**src/rtl/anton_neopixel_pkg.sv**
```systemverilog
// anton_neopixel_pkg
//   Shared definitions for the NeoPixel stream encoder: FSM state type,
//   default WS2812 timing at a 20 MHz bus clock, buffer size default and
//   a counter-width helper.
//   No ports (package).
package anton_neopixel_pkg;

  localparam int BUFFER_END_DEFAULT  = 255;

  localparam int CYCLES_BIT_DEFAULT   = 25;    // 1.25 us per data bit
  localparam int CYCLES_T0H_DEFAULT   = 8;     // 0.40 us high for a 0
  localparam int CYCLES_T1H_DEFAULT   = 16;    // 0.80 us high for a 1
  localparam int CYCLES_RESET_DEFAULT = 1000;  // 50 us latch

  // Byte addresses are compared at this width so that a clamped limit
  // plus the 32-bit skip can never wrap back below the limit.
  localparam int ADDR_CMP_BITS = 14;

  typedef enum logic [1:0] {
    IDLE  = 2'd0,
    HIGH  = 2'd1,
    LOW   = 2'd2,
    LATCH = 2'd3
  } neo_state_t;

  // Bits needed to hold the values 0 .. n-1 (at least one bit).
  function automatic int cnt_bits(input int n);
    return (n <= 1) ? 1 : $clog2(n);
  endfunction

endpackage

```
**src/rtl/anton_neopixel_bit_encoder.sv**
```systemverilog
// anton_neopixel_bit_encoder
//   Produces one WS2812 data bit: a high phase of CYCLES_T1H (bit=1) or
//   CYCLES_T0H (bit=0) clocks followed by a low phase that pads the bit to
//   exactly CYCLES_BIT clocks. A new bit may be started in the same cycle
//   that bitDone is reported, so consecutive bits have no gap.
//   Ports:
//     busClk, busReset : clock, synchronous active-high reset
//     bitValue         : value of the bit to send, sampled when start=1
//     start            : begin a new bit on the next edge
//     neoData          : registered data line (1 only in the high phase)
//     highDone         : last clock of the high phase
//     bitDone          : last clock of the low phase (bit complete)
module anton_neopixel_bit_encoder
  import anton_neopixel_pkg::*;
#(
  parameter int CYCLES_BIT = CYCLES_BIT_DEFAULT,
  parameter int CYCLES_T0H = CYCLES_T0H_DEFAULT,
  parameter int CYCLES_T1H = CYCLES_T1H_DEFAULT
) (
  input  logic busClk,
  input  logic busReset,
  input  logic bitValue,
  input  logic start,
  output logic neoData,
  output logic highDone,
  output logic bitDone
);

  localparam int CW = cnt_bits(CYCLES_BIT);

  localparam logic [CW-1:0] HIGH0_LOAD = CW'(CYCLES_T0H - 1);
  localparam logic [CW-1:0] HIGH1_LOAD = CW'(CYCLES_T1H - 1);
  localparam logic [CW-1:0] LOW0_LOAD  = CW'(CYCLES_BIT - CYCLES_T0H - 1);
  localparam logic [CW-1:0] LOW1_LOAD  = CW'(CYCLES_BIT - CYCLES_T1H - 1);

  logic          high_q;
  logic          active_q;
  logic          bit_q;
  logic [CW-1:0] cnt_q;

  always_ff @(posedge busClk) begin
    if (busReset) begin
      high_q   <= 1'b0;
      active_q <= 1'b0;
      bit_q    <= 1'b0;
      cnt_q    <= '0;
    end else if (start) begin
      high_q   <= 1'b1;
      active_q <= 1'b1;
      bit_q    <= bitValue;
      cnt_q    <= bitValue ? HIGH1_LOAD : HIGH0_LOAD;
    end else if (active_q) begin
      if (cnt_q == '0) begin
        if (high_q) begin
          high_q <= 1'b0;
          cnt_q  <= bit_q ? LOW1_LOAD : LOW0_LOAD;
        end else begin
          active_q <= 1'b0;
        end
      end else begin
        cnt_q <= cnt_q - 1'b1;
      end
    end
  end

  assign neoData  = high_q;
  assign highDone = active_q &  high_q & (cnt_q == '0);
  assign bitDone  = active_q & ~high_q & (cnt_q == '0);

endmodule

```
**src/rtl/anton_neopixel_stream.sv**
```systemverilog
// anton_neopixel_stream
//   WS2812 serial encoder behind the NeoPixel register block. Walks the
//   front pixel buffer byte by byte (MSB first), drives the single-wire
//   waveform, appends the low latch period and pulses stream_sync_of on
//   its final clock so the register block can clear or keep the run bit.
//   Ports:
//     busClk, busReset : clock, synchronous active-high reset
//     pixelAddr        : byte index into the front buffer
//     pixelData        : buffer byte at pixelAddr (combinational read)
//     reg_max          : last byte index when reg_ctrl_limit=1
//     reg_ctrl_limit   : clamp the frame to min(reg_max, BUFFER_END)
//     reg_ctrl_run     : frame request, sampled in IDLE only
//     reg_ctrl_32bit   : 4-byte pixel slots, byte 3 of each slot skipped
//     neoData          : NeoPixel data line
//     stream_sync_of   : one-clock pulse on the last latch clock
//     state            : busy flag, 1 from frame start to end of latch
//
//   state | meaning
//   IDLE  | line low, waiting for reg_ctrl_run
//   HIGH  | high phase of the current bit
//   LOW   | low phase of the current bit; next byte fetched here
//   LATCH | line low for CYCLES_RESET clocks, sync on the last one
module anton_neopixel_stream
  import anton_neopixel_pkg::*;
#(
  parameter int BUFFER_END   = BUFFER_END_DEFAULT,
  parameter int CYCLES_BIT   = CYCLES_BIT_DEFAULT,
  parameter int CYCLES_T0H   = CYCLES_T0H_DEFAULT,
  parameter int CYCLES_T1H   = CYCLES_T1H_DEFAULT,
  parameter int CYCLES_RESET = CYCLES_RESET_DEFAULT,
  localparam int BUFFER_BITS = cnt_bits(BUFFER_END + 1)
) (
  input  logic                   busClk,
  input  logic                   busReset,
  output logic [BUFFER_BITS-1:0] pixelAddr,
  input  logic [7:0]             pixelData,
  input  logic [12:0]            reg_max,
  input  logic                   reg_ctrl_limit,
  input  logic                   reg_ctrl_run,
  input  logic                   reg_ctrl_32bit,
  output logic                   neoData,
  output logic                   stream_sync_of,
  output logic                   state
);

  localparam int AW = ADDR_CMP_BITS;
  localparam int LW = cnt_bits(CYCLES_RESET);
  localparam logic [AW-1:0] BUF_END = AW'(BUFFER_END);

  neo_state_t             state_q, state_n;
  logic [BUFFER_BITS-1:0] addr_q;
  logic [AW-1:0]          last_q;
  logic                   mode32_q;
  logic [6:0]             shift_q;    // remaining bits of the current byte
  logic [2:0]             bit_idx_q;  // index of the bit being sent
  logic                   last_byte_q;
  logic [LW-1:0]          latch_q, latch_n;
  logic                   sync_q, sync_n;
  logic                   busy_q;

  logic [AW-1:0] last_cfg;
  logic [AW-1:0] addr_ext;
  logic [AW-1:0] next_addr;
  logic          start;
  logic          load_byte;
  logic          bit_next;
  logic          fetch;
  logic          more;
  logic          high_done;
  logic          bit_done;

  anton_neopixel_bit_encoder #(
    .CYCLES_BIT (CYCLES_BIT),
    .CYCLES_T0H (CYCLES_T0H),
    .CYCLES_T1H (CYCLES_T1H)
  ) u_bit_encoder (
    .busClk   (busClk),
    .busReset (busReset),
    .bitValue (bit_next),
    .start    (start),
    .neoData  (neoData),
    .highDone (high_done),
    .bitDone  (bit_done)
  );

  // Frame configuration candidate, captured only at frame start.
  always_comb begin
    last_cfg = BUF_END;
    if (reg_ctrl_limit && (AW'(reg_max) < BUF_END)) begin
      last_cfg = AW'(reg_max);
    end
  end

  // Address of the following byte, skipping slot byte 3 in 32-bit mode.
  always_comb begin
    addr_ext  = AW'(addr_q);
    next_addr = addr_ext + AW'(1);
    if (mode32_q && (next_addr[1:0] == 2'b11)) begin
      next_addr = addr_ext + AW'(2);
    end
  end

  assign more = (bit_idx_q != 3'd0) || !last_byte_q;

  always_ff @(posedge busClk) begin
    if (busReset) begin
      state_q <= IDLE;
    end else begin
      state_q <= state_n;
    end
  end

  always_comb begin
    state_n = state_q;
    case (state_q)
      IDLE:    if (reg_ctrl_run) state_n = HIGH;
      HIGH:    if (high_done)    state_n = LOW;
      LOW:     if (bit_done)     state_n = more ? HIGH : LATCH;
      LATCH:   if (latch_q == '0) state_n = IDLE;
      default: state_n = IDLE;
    endcase
  end

  always_comb begin
    start     = ((state_q == IDLE) && reg_ctrl_run) ||
                ((state_q == LOW) && bit_done && more);
    load_byte = (state_q == IDLE) || (bit_idx_q == 3'd0);
    bit_next  = load_byte ? pixelData[7] : shift_q[6];
    // The next address is settled at the start of the last bit's low phase,
    // so pixelData is stable well before it is loaded at bitDone.
    fetch     = (state_q == HIGH) && high_done && (bit_idx_q == 3'd0);

    latch_n = latch_q;
    if ((state_q == LOW) && (state_n == LATCH)) begin
      latch_n = LW'(CYCLES_RESET - 1);
    end else if ((state_q == LATCH) && (latch_q != '0)) begin
      latch_n = latch_q - 1'b1;
    end
    sync_n = (state_n == LATCH) && (latch_n == '0);
  end

  always_ff @(posedge busClk) begin
    if (busReset) begin
      addr_q      <= '0;
      last_q      <= '0;
      mode32_q    <= 1'b0;
      shift_q     <= '0;
      bit_idx_q   <= '0;
      last_byte_q <= 1'b0;
      latch_q     <= '0;
      sync_q      <= 1'b0;
      busy_q      <= 1'b0;
    end else begin
      latch_q <= latch_n;
      sync_q  <= sync_n;
      busy_q  <= (state_n != IDLE);

      if ((state_q == IDLE) && reg_ctrl_run) begin
        last_q      <= last_cfg;
        mode32_q    <= reg_ctrl_32bit;
        last_byte_q <= 1'b0;
      end

      if (start) begin
        if (load_byte) begin
          shift_q   <= pixelData[6:0];
          bit_idx_q <= 3'd7;
        end else begin
          shift_q   <= {shift_q[5:0], 1'b0};
          bit_idx_q <= bit_idx_q - 3'd1;
        end
      end

      if (fetch) begin
        if (next_addr > last_q) begin
          last_byte_q <= 1'b1;
        end else begin
          addr_q <= BUFFER_BITS'(next_addr);
        end
      end

      // Park on byte 0 so the next frame start sees its data immediately.
      if ((state_q == LATCH) && (state_n == IDLE)) begin
        addr_q <= '0;
      end
    end
  end

  assign pixelAddr      = addr_q;
  assign stream_sync_of = sync_q;
  assign state          = busy_q;

endmodule

```
**config.mk**
```make
export PLATFORM = ihp-sg13g2
export DESIGN_NAME = anton_neopixel_stream
export DESIGN_NICKNAME = d
export VERILOG_FILES = /design/src/rtl/anton_neopixel_pkg.sv /design/src/rtl/anton_neopixel_bit_encoder.sv /design/src/rtl/anton_neopixel_stream.sv
export SDC_FILE = /design/constraint.sdc
export NUM_CORES = 1
export LEC_CHECK = 0
export BUFFER_PORTS_ARGS = -buffer_cell sg13g2_buf_2
export CAP_MARGIN = 10
export CORE_ASPECT_RATIO = 0.9
export CORE_MARGIN = 20
export CORE_UTILIZATION = 63
export DETAILED_ROUTE_END_ITERATION = 12
export PLACE_DENSITY = 0.95
export SLEW_MARGIN = 10
export SYNTH_ARGS = -nofsm -noshare
export SYNTH_HDL_FRONTEND = slang
export SYNTH_SLANG_ARGS = --single-unit
```
**constraint.sdc**
```tcl
create_clock -name busClk -period 2.6 [get_ports busClk]
set_input_delay 0.52 -clock busClk [delete_from_list [all_inputs] [get_ports busClk]]
set_output_delay 0.52 -clock busClk [all_outputs]
set_load 0.05 [all_outputs]
```
==> impl_metrics.yaml, run 1 <==
routing:
  finalWirelength_um: 10800
  drc: 0
  wl_metal4_um: 762
  ant_nets: 0
  wl_metal3_um: 3750
  viasPerCell: 6.13
  wl_metal2_um: 6240
  vias: 2974
  post_drt_wl_per_cell_um: 22.2
  drt-pass1-iter-count: 4
  drt_iter0_markers: 253
clock_network:
  clkSinkCount: 50
  worstSkewPairLatency_ps: 230
  clockBufferDepth: 2
  cts_tree: "built"
  postCtsHoldBufs: 0
  clkSlewWorstSetupHoldPaths_ps: 50
  ctsResizeCount: 0
  htreeDepth: 3
  numCtsBuffers: 9
  cts_setup_buffers: 0
  cts_root_buffer: "buf_4"
place:
  placed_area_um2: 6290
  port_buffers: 36
  place_inst: 470
  finalWeightedCongestion: 0.468
  hpwl_um: 8400
finish:
  nets: 507
  multi_input_area_um2: 2900
  drive_gt1_share_pct: 12.0
  fill_cells: 397
  seq_area_um2: 2450
  areaGrowthSynthToFinish_pct: 13.0
  antennaDiodeCount: 0
  final_cell_mix: "50 x dfrbpq_1, 50 x tiehi, 48 x nor2_1"
  final_cell_area_um2: 6460
  final_cells: 485
floorplanning:
  fp.dieH_um: 130
  initial_core_util_pct: 65.8
  coreArea_um2: 8680
  rows: 23
  die_w_um: 140
  dieArea_um2: 18300
  io_pins: 37
  tap_cells: 0
synth:
  synth-seq-cells: 50
  synth.distinct_cells: 37
  synth-xor-area-share_pct: 3.05
  synth_compound_area_share_pct: 13.0
  yosys_warnings: 1
  synth_mux_area_share_pct: 3.49
  yosys.area_share.simple_pct: 31.1
  synth_seq_area_share_pct: 42.9
  syn_avg_cell_area_um2: 14.8
  syn_area_um2: 5720
  synthCells: 386
  synth_comb_area_leader: "simple AND/OR/NAND/NOR gates"
pwr:
  p_per_area_nw_per_um2: 246
  peakVddDrop_mv: 2.66
  p_leak_nw: 172
  power_mw: 1.59
sta:
  rsz0062_at_grt: "false"
  drv_fanout: 0
  setup_viol: 0
  fin_crit_sh_pct: 78.9
  fin_tns_setup_ps: 0
  max_slew_margin_pct: 69.6
  fmax_mhz: 488
  tightestPinTransition_ps: 763
  finalMaxSlewViolations: 0
  hold_viol_final: 0
  post-route-min-period_ps: 2050
  skew_ps: 5.05
worst_setup_path:
  r2r_cells: 8
  critPathMaxFanout: 8
  crit_type: "reg2reg"
  rr_startpoint: "pixelAddr[0]"
  worstPathArrival_ps: 2160
  critPathRequiredTime_ps: 2710
  r2r-end: "pixelAddr[2]"
  worst_setup_path_start_kind: "flop"
  reg2reg_slack_ps: 550
  cp-end-kind: "flop"
hold_path:
  hold_start: "u_bit_encoder.bit_q"
  hp-class: "reg2reg"
  min_path_cells: 2
  hold_end: "u_bit_encoder.bit_q"
global_route:
  grt_pass1_wl_um: 17400
  grt_util_all_layers_pct: 8.10
  grt.overflow.total: 0
  antenna_found_initial: 0
  first_global_vias: 2835
  grt_max_degree: 9
run:
  cap_violations: 0
outcome:
  status: "finished clean"
sequential cells by signal, indices dropped and copies added, names as in the netlist:
signal	flops
stream_sync_of	1
state	1
mode32_q	1
latch_q	10
u_bit_encoder.cnt_q	5
u_bit_encoder.active_q	1
last_q	8
state_q	2
bit_idx_q	3
last_byte_q	1
u_bit_encoder.neoData	1
u_bit_encoder.bit_q	1
pixelAddr	8
shift_q	7
where the power goes:
| group | internal (mW) | switching (mW) |
|---|---|---|
| clock network | 0.135 | 0.175 |
| registers | 1.08 | 0.0226 |
| logic | 0.0696 | 0.103 |
| total | 1.29 | 0.300 |
critical path, stage by stage (launching register included):
cell      delay [ps]
dfrbpq_1         240
o21ai_1          160
buf_1            150
or4_1            270
nor2_2            90
nor4_1            60
a221oi_1         620
mux2_1           290
nand3_1           50
how the worst max path moves through the flow:
stage | start | to | slack (ps) | cells after the start
2_1_floorplan | pixelAddr[0] | pixelAddr[5] | 1020 | 11
3_3_place_gp | pixelAddr[0] | pixelAddr[3] | 740 | 8
3_5_place_dp | pixelAddr[0] | pixelAddr[2] | 590 | 8
4_1_cts | pixelAddr[0] | pixelAddr[2] | 570 | 8
5_1_grt | pixelAddr[1] | pixelAddr[2] | 430 | 8
6_report | pixelAddr[0] | pixelAddr[2] | 550 | 8
area by class of cell:
type | instances | area share [%]
inverters | 18 | 1.52
tie cells | 50 | 5.62
multi-input cells | 294 | 44.9
repair buffers | 58 | 7.53
clock inverters | 6 | 0.506
flip-flops and latches | 50 | 37.9
clock buffers | 9 | 2.02
layer usage:
metal / vias up / global-route usage (%) / share of wire, %
Metal4: 3 / 0.150 / 7.1
Metal1: 1530 / - / -
Metal2: 1301 / 23.4 / 58
Metal3: 140 / 10.4 / 35
Metal5: - / 0 / 0.23
cell families after synthesis:
family / Yosys count
mux: 11
other cells: 1
simple gates: 195
flops: 50
buf+inv: 41
xor+xnor: 12
compound gates: 76
metrics by stage:
step	setup WS (ps)	hold WS (ps)	util, %
5_1_grt	427	332	74.4
3_5_place_dp	592	301	72.5
6_report	549	312	74.4
3_3_place_gp	740	283	72.5
2_1_floorplan	1020	273	-
4_1_cts	573	315	74.4
synth_stat cells, drive strengths merged:
cell     n  share of area, %
dfrbpq  50                43
nor2    49               6.3
a21oi   39               6.4
nor3    36               5.8
o21ai   25               4.0
nand2   24               3.1
buf     23               4.6
inv     18               1.7
nand3   17               2.7
nor4    15               3.0
nand2b  14               2.3
mux2    11               3.5
nor2b   11               1.7
and2     9               1.4
xnor2    9               2.3
or4      7               1.9
nand3b   5               1.1
a21o     4              0.89
a221oi   4               1.0
a22oi    4              0.76
or2      3              0.51
xor2     3              0.76
and3     2              0.44
or3      2              0.44
nand4    1              0.19
tiehi    1              0.13
(Power assumes the default switching activity.)
==> run 2, diff against run 1 <==
--- a/config.mk
+++ b/config.mk
@@ -5,13 +5,14 @@
 export SDC_FILE = /design/constraint.sdc
 export NUM_CORES = 1
 export LEC_CHECK = 0
+export ABC_AREA = 1
 export BUFFER_PORTS_ARGS = -buffer_cell sg13g2_buf_2
 export CAP_MARGIN = 10
 export CORE_ASPECT_RATIO = 0.9
 export CORE_MARGIN = 20
-export CORE_UTILIZATION = 63
+export CORE_UTILIZATION = 58
 export DETAILED_ROUTE_END_ITERATION = 12
-export PLACE_DENSITY = 0.95
+export PLACE_DENSITY = 0.93
 export SLEW_MARGIN = 10
 export SYNTH_ARGS = -nofsm -noshare
 export SYNTH_HDL_FRONTEND = slang
==> constraint.sdc (replaced) <==
create_clock -name busClk -period 2.1 [get_ports busClk]
set_input_delay 0.42 -clock busClk [delete_from_list [all_inputs] [get_ports busClk]]
set_output_delay 0.42 -clock busClk [all_outputs]
set_load 0.05 [all_outputs]
==> run 2 against run 1 <==
  * Total power rose by 22%
  * Combinational power is 9.8% higher
  * Largest power group unchanged
  * Global-route usage fell by 0.43 points
  * Hold slack lost 15 ps
  * Worst setup slack lost 160 ps
  * Critical endpoint unchanged
==> impl_metrics.yaml, run 2 <==
outcome:
  status: "finished clean"
floorplanning:
  rows: 22
  coreArea_um2: 8220
  io_pins: 37
  fp.dieH_um: 130
  dieArea_um2: 18100
  die_w_um: 139
  initial_core_util_pct: 62.8
  tap_cells: 0
global_route:
  grt_max_degree: 9
  grt_pass1_wl_um: 15600
  grt.overflow.total: 0
  first_global_vias: 2664
  antenna_found_initial: 0
  grt_util_all_layers_pct: 7.66
sta:
  fin_tns_setup_ps: 0
  skew_ps: 8.44
  fmax_mhz: 585
  fin_crit_sh_pct: 81.4
  hold_viol_final: 0
  setup_viol: 0
  tightestPinTransition_ps: 219
  drv_fanout: 0
  finalMaxSlewViolations: 0
  rsz0062_at_grt: "false"
  max_slew_margin_pct: 91.2
  post-route-min-period_ps: 1710
finish:
  multi_input_area_um2: 2400
  largest_reg_flops: 10
  final_cell_mix: "62 x nand2_1, 50 x dfrbpq_1, 50 x tiehi"
  seq_area_um2: 2450
  nets: 494
  final_common_cell: "nand2_1"
  drive_gt1_share_pct: 15.7
  antennaDiodeCount: 0
  fill_cells: 405
  largest_register: "latch_q"
  areaGrowthSynthToFinish_pct: 16.9
worst_setup_path:
  cpMaxStageDelayCell: "dfrbpq_1"
  crit_type: "reg2reg"
  critPathRequiredTime_ps: 2220
  slowest_delay_ps: 260
  worstPathArrival_ps: 1830
  worst_path_dominant_cell_family: "simple AND/OR/NAND/NOR gates"
  path_common_cell: "nor2_2"
  cp_num_buf_inv: 1
  worst_setup_path_start_kind: "flop"
  crit_chain: "nor2_2 -> nor3_2 -> nand3_1 -> nor2_2 -> xnor2_1 -> o21ai_1 -> a21oi_2 -> buf_1 -> nand4_1 -> nand2_1 -> nor2_2"
  critPathMaxFanout: 8
  cp-end-kind: "flop"
clock_network:
  cts_root_buffer: "buf_4"
  clockBufferDepth: 2
  worstSkewPairLatency_ps: 240
  postCtsHoldBufs: 0
  cts_tree: "built"
  cts_setup_buffers: 0
  clkSlewWorstSetupHoldPaths_ps: 50
  ctsResizeCount: 0
  htreeDepth: 3
  numCtsBuffers: 9
  clkSinkCount: 50
synth:
  yosys_warnings: 1
  syn_avg_cell_area_um2: 14.0
  synth-seq-cells: 50
  synth_seq_area_share_pct: 47.4
  synthFlopType: "dfrbpq_1"
  synth.area.top_cells: "dfrbpq_1 47%, nand2_1 8.7%, nor2_1 6.7%"
  synthCells: 368
  synth_top_cell_by_area: "dfrbpq_1"
  synth.most_common_cell: "nand2_1"
  synth_top_area_share_pct: 47.4
  synth.distinct_cells: 29
  synth_commonest_cells: "62 x nand2_1, 50 x dfrbpq_1, 48 x nor2_1, 39 x inv_1, 35 x a21oi_1"
  syn_area_um2: 5170
pwr:
  power_mw: 1.93
  p_leak_nw: 161
  p_per_area_nw_per_um2: 320
  peakVddDrop_mv: 2.50
routing:
  wl_metal3_um: 3940
  drt-pass1-iter-count: 4
  post_drt_wl_per_cell_um: 20.2
  drt_iter0_markers: 168
  finalWirelength_um: 9540
  wl_metal4_um: 452
  wl_metal2_um: 5150
  viasPerCell: 5.55
  ant_nets: 0
  drc: 0
  vias: 2618
hold_path:
  hp-class: "reg2reg"
place:
  hpwl_um: 7650
  finalWeightedCongestion: 0.498
  port_buffers: 36
run:
  cap_violations: 0
[run 2: cell count changes in the layout (fill, tap and decap cells not counted), sizes merged, moves of 7 or more]
cell | previous run | this run
nor4 | 15 | 0
and2 | 9 | 2
nand2 | 24 | 69
or4 | 7 | 0
buf | 67 | 59
nand2b | 14 | 3
nor3 | 36 | 10
o21ai | 25 | 17
nand4 | 1 | 11
mux2 | 11 | 1
inv | 24 | 48
nor2 | 49 | 62
[run 2: kinds of logic after synthesis]
group / after synthesis / share of synthesized area (%)
and+or+nand+nor: 191 / 31.3
AOI/OAI and AO/OA: 66 / 12.9
buffers and inverters: 52 / 5.97
DFF: 50 / 47.4
xor gates and xnor gates: 7 / 1.97
muxes: 1 / 0.351
other: 1 / 0.141
[run 2: path summary, 6_finish.rpt]
check | startpoint | endpoint | slack [ps] | cells past startpoint
setup / recovery | pixelAddr[0] | pixelAddr[2] | 390 | 11
hold / removal | bit_idx_q[1] | bit_idx_q[1] | 300 | 1
hold reg to reg | bit_idx_q[1] | bit_idx_q[1] | 300 | 1
setup reg to reg | pixelAddr[0] | pixelAddr[2] | 390 | 11
[run 2: layer usage]
layer / up-vias / share of wire [%] / global-route usage, %
Metal1: 1403 / - / -
Metal5: - / 0.021 / 0
Metal2: 1131 / 54 / 20.4
Metal4: 2 / 4.7 / 0.458
Metal3: 82 / 41 / 11.2
[run 2: per-stage QoR]
| stage | util [%] | cell area, um^2 | std cells | worst slack, ps | hold slack (ps) |
|---|---|---|---|---|---|
| floorplan | - | 5520 | 417 | 511 | 263 |
| global placement | 71.4 | 5880 | 457 | 505 | 275 |
| detailed placement | 71.4 | 5880 | 457 | 437 | 285 |
| CTS | 73.4 | 6040 | 472 | 414 | 299 |
| global route | 73.4 | 6040 | 472 | 211 | 313 |
| finish | 73.4 | 6040 | 472 | 391 | 297 |
[run 2: power breakdown]
part           internal (mW)  switching (mW)
registers               1.34          0.0214
logic                 0.0678           0.123
clock network          0.166           0.209
[run 2: final cells by class]
class	count	share of cell area [%]
Multi-Input combinational cell	265	39.8
Clock inverter	6	0.541
Sequential cell	50	40.6
Clock buffer	9	2.16
Timing Repair Buffer	50	7.09
Tie cell	50	6.01
Inverter	42	3.88
==> run 3, diff against run 2 <==
--- a/config.mk
+++ b/config.mk
@@ -10,9 +10,9 @@
 export CAP_MARGIN = 10
 export CORE_ASPECT_RATIO = 0.9
 export CORE_MARGIN = 20
-export CORE_UTILIZATION = 58
+export CORE_UTILIZATION = 52
 export DETAILED_ROUTE_END_ITERATION = 12
-export PLACE_DENSITY = 0.93
+export PLACE_DENSITY = 0.88
 export SLEW_MARGIN = 10
 export SYNTH_ARGS = -nofsm -noshare
 export SYNTH_HDL_FRONTEND = slang
==> constraint.sdc (replaced) <==
create_clock -name busClk -period 1.4 [get_ports busClk]
set_input_delay 0.28 -clock busClk [delete_from_list [all_inputs] [get_ports busClk]]
set_output_delay 0.28 -clock busClk [all_outputs]
set_load 0.05 [all_outputs]
==> run 3 against run 2 <==
  * The run now ends with negative setup slack unresolved
  * Global-route usage increased by 0.13 points
  * Final area increased by 19%
  * Critical path depth unchanged
  * Core utilization increased by 2.0 points
  * Register-to-register slack got worse by 530 ps
  * Maximum frequency increased by 11%
  * Sequential cell count unchanged
  * Sequential power increased by 50%
  * Clock-buffer cell count unchanged
  * Worst setup slack got worse by 530 ps
  * Critical path type unchanged
  * Clock power increased by 54%
==> impl_metrics.yaml, run 3 (synthesis gave the netlist of run 2 again) <==
sta:
  tightestPinTransition_ps: 246
  hold_viol_final: 0
  rsz0062_at_grt: "true"
  max_slew_margin_pct: 90.2
  drv_fanout: 0
  setup_viol: 30
  fin_crit_sh_pct: 110
  finalMaxSlewViolations: 0
  final.setup.worst_slack_ps: -144
  skew_ps: 7.97
  fmax_mhz: 648
  post-route-min-period_ps: 1540
finish:
  final_cells: 562
  seq_area_um2: 2460
  final_util_pct: 75.5
  antennaDiodeCount: 0
  fill_cells: 396
  largest_reg_flops: 10
  areaGrowthSynthToFinish_pct: 38.7
  multi_input_area_um2: 2650
  largest_register: "latch_q"
  final_cell_area_um2: 7170
  final_cell_mix: "86 x buf_1, 50 x tiehi, 47 x nand2_1"
  nets: 584
  final_common_cell: "buf_1"
  drive_gt1_share_pct: 27.4
worst_setup_path:
  cp-end-kind: "flop"
  cpMaxStageDelayCell: "dfrbpq_1"
  worstPathArrival_ps: 1660
  path_common_cell: "nand3_1"
  crit_type: "reg2reg"
  crit_chain: "nor2_1 -> nand4_1 -> nor2_2 -> nand2_2 -> nand3_1 -> buf_2 -> xor2_1 -> nand3_1 -> nor3_2 -> nand3_1 -> nor2_1"
  critPathRequiredTime_ps: 1520
  worst_setup_path_start_kind: "flop"
  cp_num_buf_inv: 1
  slowest_delay_ps: 210
  worst_path_dominant_cell_family: "simple AND/OR/NAND/NOR gates"
  critPathMaxFanout: 3
clock_network:
  postCtsHoldBufs: 0
  clockBufferDepth: 2
  worstSkewPairLatency_ps: 240
  cts_root_buffer: "buf_4"
  clkSinkCount: 50
  numCtsBuffers: 9
  htreeDepth: 3
  clkSlewWorstSetupHoldPaths_ps: 50
  cts_tree: "built"
routing:
  viasPerCell: 5.67
  vias: 3187
  drt_iter0_markers: 242
  drt-pass1-iter-count: 5
  finalWirelength_um: 12100
  drc: 0
  ant_nets: 0
  post_drt_wl_per_cell_um: 21.5
place:
  hpwl_um: 8020
  placed_area_um2: 6230
  finalWeightedCongestion: 0.493
  place_inst: 502
  port_buffers: 36
global_route:
  grt_max_degree: 9
  first_global_vias: 2883
  antenna_found_initial: 0
  grt.overflow.total: 0
  grt_pass1_wl_um: 17300
  grt_util_all_layers_pct: 7.80
pwr:
  p_int_mw: 2.45
  p_clk_share_pct: 19.0
  p_leak_nw: 196
  peakVddDrop_mv: 4.05
  power_mw: 3.05
  net-switching-power_mw: 0.604
  combPwrFrac_pct: 13.9
  pwr-share-seq_pct: 67.1
  switching_share_pct: 19.8
  p_per_area_nw_per_um2: 426
hold_path:
  hp-class: "in2reg"
run:
  cap_violations: 0
floorplanning:
  fp.dieH_um: 135
  die_w_um: 145
  dieArea_um2: 19500
  tap_cells: 0
  coreArea_um2: 9490
  initial_core_util_pct: 54.4
  io_pins: 37
  rows: 24
outcome:
  violations: "negative setup slack"
  status: "finished, violations left"
## run 3: cell count changes in the layout (fill, tap and decap cells not counted), sizes merged
cell	before	now
buf	59	149
## run 3: worst paths after layout
kind	from	endpoint	slack [ps]	cells past startpoint
max	latch_q[5]	stream_sync_of	-140	11
min	busReset	latch_q[7]	230	2
max reg2reg	latch_q[5]	stream_sync_of	-140	11
min reg2reg	bit_idx_q[1]	bit_idx_q[1]	300	1
## run 3: cell type report
class                   count  area share, %
multi-input cells         265           37.0
flip-flops and latches     50           34.3
repair buffers            140           18.0
tie cells                  50           5.06
inverters                  42           3.42
clock buffers               9           1.82
clock inverters             6          0.456
## run 3: per-layer routing
| metal | wire length [um] | vias to the layer above | track usage (%) |
|---|---|---|---|
| Metal1 | - | 1582 | - |
| Metal2 | 6760 | 1392 | 23.5 |
| Metal3 | 4020 | 201 | 9.43 |
| Metal4 | 1250 | 12 | 0.391 |
| Metal5 | 77 | - | 0 |
## run 3: stage by stage
| step | setup TNS (ps) | hold WS (ps) | setup slack, ps |
|---|---|---|---|
| after floorplan | -505 | 263 | -66.6 |
| after global placement | 0 | 281 | 11.7 |
| after detailed placement | -1180 | 294 | -88.5 |
| after CTS | -119 | 214 | -23.3 |
| after global routing | -5080 | 212 | -258 |
| final | -2050 | 228 | -144 |
## run 3: what timing repair did
item / in CTS / in global routing
setup buffers: 36 / 11
resized for setup: 18 / 61
pin swaps: 13 / 20
endpoints found under the setup margin: 33 / 38
## run 3: power by group through the flow
stage | sequential, mW | clock, mW | combinational [mW]
after floorplan | 2.07 | 0 | 0.192
after global placement | 2.07 | 0 | 0.302
after detailed placement | 2.07 | 0 | 0.318
after CTS | 2.04 | 0.594 | 0.353
after global routing | 2.05 | 0.638 | 0.466
final | 2.05 | 0.580 | 0.424
